$ cat src/rtl/nb_pkg.sv
// Shared widths, FSM encoding and product sign-extension helper for the
// Naive Bayes dot-product sequencer.
package nb_pkg;

  localparam int unsigned DW     = 16;
  localparam int unsigned AW     = 36;
  localparam int unsigned ADDR_W = 8;
  localparam int unsigned CNT_W  = ADDR_W + 1;

  // Sign-extension constants for the product before it enters the accumulator.
  localparam int unsigned PROD_W = 2 * DW;
  localparam int unsigned EXT_W  = AW - PROD_W;

  typedef enum logic [1:0] {
    IDLE  = 2'd0,
    FETCH = 2'd1,
    DRAIN = 2'd2,
    DONE  = 2'd3
  } state_t;

  function automatic logic [AW-1:0] sext_prod(input logic [PROD_W-1:0] p);
    return {{EXT_W{p[PROD_W-1]}}, p};
  endfunction

endpackage

$ cat src/rtl/nb_dot_ctrl_if.sv
// Job request, memory read port and result handshake of the dot-product sequencer.
interface nb_dot_ctrl_if;
  import nb_pkg::*;

  logic                     start;
  logic [CNT_W-1:0]         len;
  logic [ADDR_W-1:0]        x_base;
  logic [ADDR_W-1:0]        w_base;
  logic                     busy;
  logic                     rd_en;
  logic [ADDR_W-1:0]        x_addr;
  logic [ADDR_W-1:0]        w_addr;
  logic signed [DW-1:0]     x_data;
  logic signed [DW-1:0]     w_data;
  logic                     res_valid;
  logic                     res_ready;
  logic [AW-1:0]            result;
  logic                     ovf;

  // Job issuer plus memories.
  modport master (
    output start, len, x_base, w_base, x_data, w_data, res_ready,
    input  busy, rd_en, x_addr, w_addr, res_valid, result, ovf
  );

  // Sequencer.
  modport slave (
    input  start, len, x_base, w_base, x_data, w_data, res_ready,
    output busy, rd_en, x_addr, w_addr, res_valid, result, ovf
  );

endinterface

$ cat src/rtl/nb_mac_acc.sv
// Signed multiply-accumulate with synchronous clear and sticky signed overflow.
module nb_mac_acc
  import nb_pkg::*;
(
  input  logic                 clk,
  input  logic                 reset_n,
  input  logic                 clr,
  input  logic                 en,
  input  logic signed [DW-1:0] a,
  input  logic signed [DW-1:0] b,
  output logic [AW-1:0]        acc,
  output logic                 ovf
);

  logic signed [PROD_W-1:0] prod;
  logic [AW-1:0]            addend;
  logic [AW-1:0]            sum;
  logic                     ovf_now;

  assign prod    = PROD_W'(a) * PROD_W'(b);
  assign addend  = sext_prod(prod);
  assign sum     = acc + addend;
  // Like-signed addends producing an opposite-signed sum.
  assign ovf_now = (acc[AW-1] == addend[AW-1]) && (sum[AW-1] != acc[AW-1]);

  always_ff @(posedge clk or negedge reset_n) begin
    if (!reset_n) begin
      acc <= '0;
      ovf <= 1'b0;
    end else if (clr) begin
      acc <= '0;
      ovf <= 1'b0;
    end else if (en) begin
      acc <= sum;
      ovf <= ovf | ovf_now;
    end
  end

endmodule

$ cat src/rtl/nb_dot_ctrl.sv
// Dot-product sequencer: streams len (x,w) pairs from two 1-cycle-latency
// memories into the MAC and returns the score on a valid/ready handshake.
module nb_dot_ctrl
  import nb_pkg::*;
(
  input  logic         clk,
  input  logic         reset_n,
  nb_dot_ctrl_if.slave bus
);

  state_t             state_q, state_d;
  logic [CNT_W-1:0]   cnt_q, cnt_d;
  logic [ADDR_W-1:0]  xa_q, xa_d;
  logic [ADDR_W-1:0]  wa_q, wa_d;
  logic               rd_q, rd_d;
  logic               busy_q, busy_d;
  logic               rv_q, rv_d;
  logic               vld_q;
  logic               accept;
  logic [AW-1:0]      acc;
  logic               acc_ovf;

  assign accept = (state_q == IDLE) && bus.start;

  // State register.
  always_ff @(posedge clk or negedge reset_n) begin
    if (!reset_n) state_q <= IDLE;
    else          state_q <= state_d;
  end

  // Next state; a zero-length job passes through DRAIN so DONE lands one edge later.
  always_comb begin
    state_d = state_q;
    case (state_q)
      IDLE:    if (bus.start) state_d = (bus.len == '0) ? DRAIN : FETCH;
      FETCH:   if (cnt_q == '0) state_d = DRAIN;
      DRAIN:   state_d = DONE;
      DONE:    if (bus.res_ready) state_d = IDLE;
      default: state_d = IDLE;
    endcase
  end

  // Next values of the registered outputs; cnt_q holds terms still to issue.
  always_comb begin
    cnt_d  = cnt_q;
    xa_d   = xa_q;
    wa_d   = wa_q;
    rd_d   = 1'b0;
    busy_d = 1'b0;
    rv_d   = 1'b0;
    case (state_q)
      IDLE: if (bus.start) begin
        cnt_d = bus.len - CNT_W'(1);
        xa_d  = bus.x_base;
        wa_d  = bus.w_base;
        rd_d  = (bus.len != '0);
      end
      FETCH: if (cnt_q != '0) begin
        cnt_d = cnt_q - CNT_W'(1);
        xa_d  = xa_q + ADDR_W'(1);
        wa_d  = wa_q + ADDR_W'(1);
        rd_d  = 1'b1;
      end
      default: ;
    endcase
    busy_d = (state_d != IDLE);
    rv_d   = (state_d == DONE);
  end

  always_ff @(posedge clk or negedge reset_n) begin
    if (!reset_n) begin
      cnt_q  <= '0;
      xa_q   <= '0;
      wa_q   <= '0;
      rd_q   <= 1'b0;
      busy_q <= 1'b0;
      rv_q   <= 1'b0;
      vld_q  <= 1'b0;
    end else begin
      cnt_q  <= cnt_d;
      xa_q   <= xa_d;
      wa_q   <= wa_d;
      rd_q   <= rd_d;
      busy_q <= busy_d;
      rv_q   <= rv_d;
      vld_q  <= rd_q;
    end
  end

  nb_mac_acc u_mac (
    .clk     (clk),
    .reset_n (reset_n),
    .clr     (accept),
    .en      (vld_q),
    .a       (bus.x_data),
    .b       (bus.w_data),
    .acc     (acc),
    .ovf     (acc_ovf)
  );

  assign bus.busy      = busy_q;
  assign bus.rd_en     = rd_q;
  assign bus.x_addr    = xa_q;
  assign bus.w_addr    = wa_q;
  assign bus.res_valid = rv_q;
  assign bus.result    = acc;
  assign bus.ovf       = acc_ovf;

endmodule

$ cat src/flat_wrapper.sv
// flat-port wrapper written by rule: the top's interface ports become plain ports
module nb_dot_ctrl_flat import nb_pkg::*;
  (clk, reset_n, bus_start, bus_len, bus_x_base, bus_w_base, bus_x_data, bus_w_data, bus_res_ready, bus_busy, bus_rd_en, bus_x_addr, bus_w_addr, bus_res_valid, bus_result, bus_ovf);
  nb_dot_ctrl_if bus_i ();
  input  logic clk;
  input  logic reset_n;
  input wire logic [$bits(bus_i.start)-1:0] bus_start;
  input wire logic [$bits(bus_i.len)-1:0] bus_len;
  input wire logic [$bits(bus_i.x_base)-1:0] bus_x_base;
  input wire logic [$bits(bus_i.w_base)-1:0] bus_w_base;
  input wire logic [$bits(bus_i.x_data)-1:0] bus_x_data;
  input wire logic [$bits(bus_i.w_data)-1:0] bus_w_data;
  input wire logic [$bits(bus_i.res_ready)-1:0] bus_res_ready;
  output wire logic [$bits(bus_i.busy)-1:0] bus_busy;
  output wire logic [$bits(bus_i.rd_en)-1:0] bus_rd_en;
  output wire logic [$bits(bus_i.x_addr)-1:0] bus_x_addr;
  output wire logic [$bits(bus_i.w_addr)-1:0] bus_w_addr;
  output wire logic [$bits(bus_i.res_valid)-1:0] bus_res_valid;
  output wire logic [$bits(bus_i.result)-1:0] bus_result;
  output wire logic [$bits(bus_i.ovf)-1:0] bus_ovf;
  assign bus_i.start = bus_start;
  assign bus_i.len = bus_len;
  assign bus_i.x_base = bus_x_base;
  assign bus_i.w_base = bus_w_base;
  assign bus_i.x_data = bus_x_data;
  assign bus_i.w_data = bus_w_data;
  assign bus_i.res_ready = bus_res_ready;
  assign bus_busy = bus_i.busy;
  assign bus_rd_en = bus_i.rd_en;
  assign bus_x_addr = bus_i.x_addr;
  assign bus_w_addr = bus_i.w_addr;
  assign bus_res_valid = bus_i.res_valid;
  assign bus_result = bus_i.result;
  assign bus_ovf = bus_i.ovf;
  nb_dot_ctrl u_core (.clk(clk), .reset_n(reset_n), .bus(bus_i));
endmodule
$ cat config.mk
export PLATFORM = asap7
export DESIGN_NAME = nb_dot_ctrl_flat
export DESIGN_NICKNAME = d
export VERILOG_FILES = /design/src/rtl/nb_pkg.sv /design/src/rtl/nb_dot_ctrl_if.sv /design/src/rtl/nb_mac_acc.sv /design/src/rtl/nb_dot_ctrl.sv /design/src/flat_wrapper.sv
export SDC_FILE = /design/constraint.sdc
export NUM_CORES = 1
export LEC_CHECK = 0
export ABC_AREA = 1
export ABC_CLOCK_PERIOD_IN_PS = 1130
export BUFFER_PORTS_ARGS = -buffer_cell BUFx2_ASAP7_75t_R
export CORE_MARGIN = 1.2
export CORE_UTILIZATION = 30
export CORNER = BC
export DETAILED_ROUTE_END_ITERATION = 16
export SYNTH_ARGS = -nofsm -noshare
export SYNTH_HDL_FRONTEND = slang
export SYNTH_SLANG_ARGS = --single-unit
$ cat constraint.sdc
# times in ps, capacitances in fF
create_clock -name clk -period 1130 [get_ports clk]
set_clock_uncertainty 20 [all_clocks]
set_input_delay 226 -clock clk [delete_from_list [all_inputs] [get_ports clk]]
set_output_delay 226 -clock clk [all_outputs]
set_load 1 [all_outputs]
Word-level counts from Yosys, hierarchy flattened
Index checks and enable logic that the tools add are counted.

$add $sub $neg: 5. Multipliers: 1. Equality and inequality tests: 8. Mux-type cells: 21. Bitwise operators: 1. Reduce and logical (&&, ||, !) cells: 11.

Operator list (count): 36-bit 2-to-1 mux (2); 36-bit adder (1); 16-bit by 16-bit multiplier with 32-bit output (1); 8-bit 2-to-1 mux (4); 8-bit case mux with 2 select lines (2); 9-bit logical NOT (2); 9-bit 2-to-1 mux (2); 9-bit case mux with 2 select lines (1); 9-bit nonzero test (2); 9-bit by 1-bit subtractor with 9-bit output, second input constant (2); 8-bit by 1-bit adder with 8-bit output, second input constant (2); 2-bit 2-to-1 mux (4); 2-bit case mux with 4 select lines (1); 2-bit equality test, second input constant (3); 2-bit nonzero test (3); 1-bit 2-to-1 mux (4); 3-bit AND reduction (1); 2-bit by 1-bit equality test with 1-bit output, second input constant (1); 1-bit logical AND (2); 2-bit logical NOT (1); 2-bit by 1-bit inequality test with 1-bit output, second input constant (1); 2-bit inequality test, second input constant (1); 1-bit case mux with 2 select lines (1); 1-bit equality test (1); other kinds (2) (2).

Bits in registers: 68. Input port bits: 61. Output and inout port bits: 56. Logic and storage cells: 57.

Longest topological paths before layout
Depth after elaboration: 7. Depth in mapped cells: 35. Depth with buffers taken out: 34.

By module
A second synthesis with hierarchy kept.

Cells, all modules: 2074. Area, all modules: 227.958 um^2.

By module, submodules not included: nb_mac_acc (times used 1, cells an instance 1836, area each 196.830 um^2, seq. area each 14.026 um^2); nb_dot_ctrl (times used 1, cells an instance 238, area each 31.128 um^2, seq. area each 11.751 um^2).

Worst setup path after synthesis
Ideal clock, no wire load.

Path kind: input to register. Start: input port bus_w_data[1]. End: register u_core.u_mac.acc[34]. Setup time: 15.1 ps. Arrival: 951.6 ps. Data required time: 1094.9 ps. Setup slack: 143.4 ps. Stages: 33. Buffers on the path: 2. Cell sequence: BUFx2 BUFx2 AND2x2 FAx1 INVx1 FAx1 NOR2x1 FAx1 INVx1 XOR2x2 FAx1 INVx1 XOR2x2 NOR2x1 AOI21x1 XOR2x2 NAND2x1 AND2x2 AOI21x1 NAND2x1 AOI21x1 FAx1 INVx1 NAND3x1 AOI21x1 AOI21x1 OAI21x1 AOI21x1 OAI21x1 NAND2x1 OAI21x1 AND2x2 OAI21x1.

Word-level cells in the longest chain between the ends: 4.

Ends and longest elaborated chain: start, declared (line flat_wrapper.sv:12) `input wire logic [$bits(bus_i.w_data)-1:0] bus_w_data;`; 16-bit by 16-bit multiplier with 32-bit output (line nb_mac_acc.sv:20) `assign prod = PROD_W'(a) * PROD_W'(b);`; 36-bit adder (line nb_mac_acc.sv:22) `assign sum = acc + addend;`; 36-bit 2-to-1 mux (line nb_mac_acc.sv:33) `end else if (en) begin`; 36-bit 2-to-1 mux (line nb_mac_acc.sv:30) `end else if (clr) begin`; end signal, assigned (line nb_mac_acc.sv:34) `acc <= sum;`; end, declared (line nb_mac_acc.sv:11) `output logic [AW-1:0] acc,`.

Every way passes these cells. The select of a mux whose other input is x is not followed. A chain may end at the register's enable or synchronous reset.

Worst setup path after layout
Start: input port bus_x_data[1]. End: register u_core.u_mac.acc[34].

Word-level cells in the longest chain between the ends: 4.

Ends and longest elaborated chain: start, declared (line flat_wrapper.sv:11) `input wire logic [$bits(bus_i.x_data)-1:0] bus_x_data;`; 16-bit by 16-bit multiplier with 32-bit output (line nb_mac_acc.sv:20); 36-bit adder (line nb_mac_acc.sv:22); 36-bit 2-to-1 mux (line nb_mac_acc.sv:33); 36-bit 2-to-1 mux (line nb_mac_acc.sv:30).

Every way passes these cells. The select of a mux whose other input is x is not followed.

==> key figures <==
Outcome
  – Status: complete, no violations

STA
  – Final hold vios: 0
  – Fmax: 1.02 GHz
  – Final period util: 0.869
  – Final setup TNS: 0 ps
  – Min Clock Period, post-route: between 900 and 1000 ps
  – Endpoints failing setup: 0
  – Pins Over Slew Limit: 0
  – Unrepaired setup endpoints after global routing: no
  – Final Hold Slack: 12.3 ps
  – Max_slew headroom: 0.390
  – Slew @ Worst Pin: 195 ps

Critical path
  – Maximum fanout along the worst path: 16
  – CP peak stage delay: 96 ps
  – CP endpoint kind: register
  – Worst endpoint data arrival time: 990 ps
  – CP Data Required Time: approximately 1100 ps
  – Most frequent CP cell: AOI21x1
  – Type of the worst setup path: input port to register
  – Critical Path Start Type: input port
  – Slowest stage cell, crit path: FAx1

Layout
  – Synthesis-to-layout area growth: 7.05%
  – Filler Cell Count: approximately 4000
  – Share of cells above drive strength 1: 0.269
  – N_diodes: 0
  – Fin nets: roughly 2700

Synthesis
  – Top cell type's share of synthesized area: 0.197
  – Cells after Synth: 2247
  – Most instantiated cells after synthesis: 591 x INVx1, 289 x AND2x2, 232 x FAx1, 192 x NOR2x1, 165 x NAND2x1
  – Mapped Area: 240 um^2
  – Syn Area/Cell: 0.107 um^2
  – Seq/Total Area, Yosys: 0.107
  – Cell with the most instances after synthesis: INVx1
  – Synth unique cells: 39
  – Compound-Gate Fraction of Synth Area: 0.190
  – Yosys reg bits: 68
  – Post-synth top area cell: FAx1
  – Post-synthesis simple-gate area fraction: 0.280
  – Adder-cell area share of the yosys netlist: 0.203
  – XOR/XNOR Fraction of Synth Area: 0.0895
  – Ys flop type: DFFASRHQNx1
  – Main combinational cell family by area after synthesis: simple AND/OR/NAND/NOR gates
  – Synth area leaders: FAx1 20%, INVx1 11%, DFFASRHQNx1 11%, AND2x2 11%, XOR2x2 7.5%
  – Asr flop ratio synth: 1.00
  – Yosys warnings: 1

Clocking
  – H-Tree Depth: 3
  – Clock latency on the worst-skew pair: around 44 ps
  – Clock Pin Slew Worst Setup and Hold Paths: 13 ps
  – Post-CTS Setup Bufs: 0
  – CTS tree: built
  – Clock buffer count from CTS: 9
  – CTS Hold Bufs: 0
  – Sink Count: 68
  – Resized cells post-CTS: 0
  – Clock tree buffer depth: 2
  – Clk root buf: BUFx8

Floorplan
  – Die ar.: 942 um^2
  – Die height: 30.7 um
  – Rows: 104
  – Initial core utilization: 0.303
  – # IOs: 117
  – Die width: just over 30 um
  – CORE AREA: 793 um^2

Global routing
  – Largest net degree at the start of global routing: 59
  – Total GRT Usage: 0.0627
  – First-pass GRT wire length: 7.81 mm
  – Vias in the first global route: 15600
  – Overflow after GRT: 0

Drt
  – Avg WL per Cell: about 1.8 um
  – Vias: 16500
  – Vias per Instance: ~6.2
  – Pre-antenna DRT Iters: 4
  – Final wirelength: 4.71 mm
  – Detailed Route Iter0 Violations: approximately 330
  – Remaining DRCs: 0
  – Detail Route Antenna Nets: 0

Place
  – Post-DP HPWL: between 4 and 5 mm
  – Port Buffers: roughly 120
  – GPL Wtd Cong: about 0.57

Job
  – MaxCap Viol Count: 0

Worst hold path
  – Min-delay worst type: register to register
-- cells by family (layout without fill, tap and decap cells) --
family,count (synthesis),after routing
AOI/OAI and AO/OA,412,412
other,1,68
adders and majority gates,243,243
xor gates and xnor gates,134,134
DFF,68,68
and+or+nand+nor,729,729
buffers and inverters,660,731
-- final timing paths --
path	from	to	slack (ps)	cells after the start
max	bus_x_data[1]	u_core.u_mac.acc[34]	148	32
min	u_core.bus.rd_en	u_core.vld_q	12	1
max reg2reg	u_core.u_mac.acc[0]	u_core.u_mac.acc[34]	708	24
min reg2reg	u_core.bus.rd_en	u_core.vld_q	12	1
max in group asynchronous	reset_n	u_core.bus.x_addr[5]	830	2
min in group asynchronous	reset_n	u_core.u_mac.acc[35]	164	1
-- cells in the final DEF, fill, tap and decap left out, drive strengths merged, types with 96 or more instances in the layout --
| master | netlist | final |
|---|---|---|
| BUF | 63 | 129 |
| AO21 | 96 | 96 |
| AND2 | 291 | 291 |
| INV | 597 | 601 |
| OAI21 | 113 | 113 |
| NOR2 | 200 | 200 |
| NAND2 | 175 | 175 |
| AOI21 | 117 | 117 |
| FA | 232 | 232 |
| XOR2 | 114 | 114 |
-- state kept, by name, indices dropped and copies added, names as in the netlist --
name	flops
u_core.u_mac.acc	36
u_core.cnt_q	9
u_core.u_mac.ovf	1
u_core.bus.busy	1
u_core.bus.x_addr	8
u_core.bus.rd_en	1
u_core.bus.w_addr	8
u_core.state_q	2
u_core.bus.res_valid	1
u_core.vld_q	1
-- per-layer routing --
metal  part of all wire  wire, um  GRT usage
M2                 0.42      1960      0.157
M3                 0.48      2250      0.123
M4                0.093       438     0.0163
M5                0.013        59    0.00780
M6                    0         0          0
M7                    0         0          0
-- final cells by class --
cell class / count / area, um^2 / share of cell area
tie: 68 / 2.97 / 0.0116
clock buffer: 11 / 2.04 / 0.00794
multi-input combinational: 1518 / 183 / 0.712
tap: 261 / 7.61 / 0.0296
timing repair buffer: 118 / 8.63 / 0.0336
clock inverter: 5 / 0.685 / 0.00266
inverter: 597 / 26.2 / 0.102
sequential: 68 / 25.8 / 0.100
-- through the flow --
| step | cells | utilization | worst slack (ps) | instance area (um^2) |
|---|---|---|---|---|
| final | 2646 | 0.324 | 148 | 257 |
| after global routing | 2646 | 0.324 | 114 | 257 |
| after CTS | 2646 | 0.324 | 147 | 257 |
| after detailed placement | 2630 | 0.321 | 101 | 254 |
| after global placement | 2630 | 0.321 | 109 | 254 |
| after floorplan | 2314 | - | 143 | 243 |
-- critical path, delay by kind of cell --
kind / cells / cell delay, ps
adder cells (fa/ha/maj): 5 / 267
AND/OR/NAND/NOR: 9 / 163
AO/OA/AOI/OAI: 10 / 133
buffers and inverters: 5 / 101
XOR/XNOR: 3 / 86
Power is left out: the tool's default activity adds up to more than one toggle a clock period on the data nets, which glitch-free logic cannot reach.
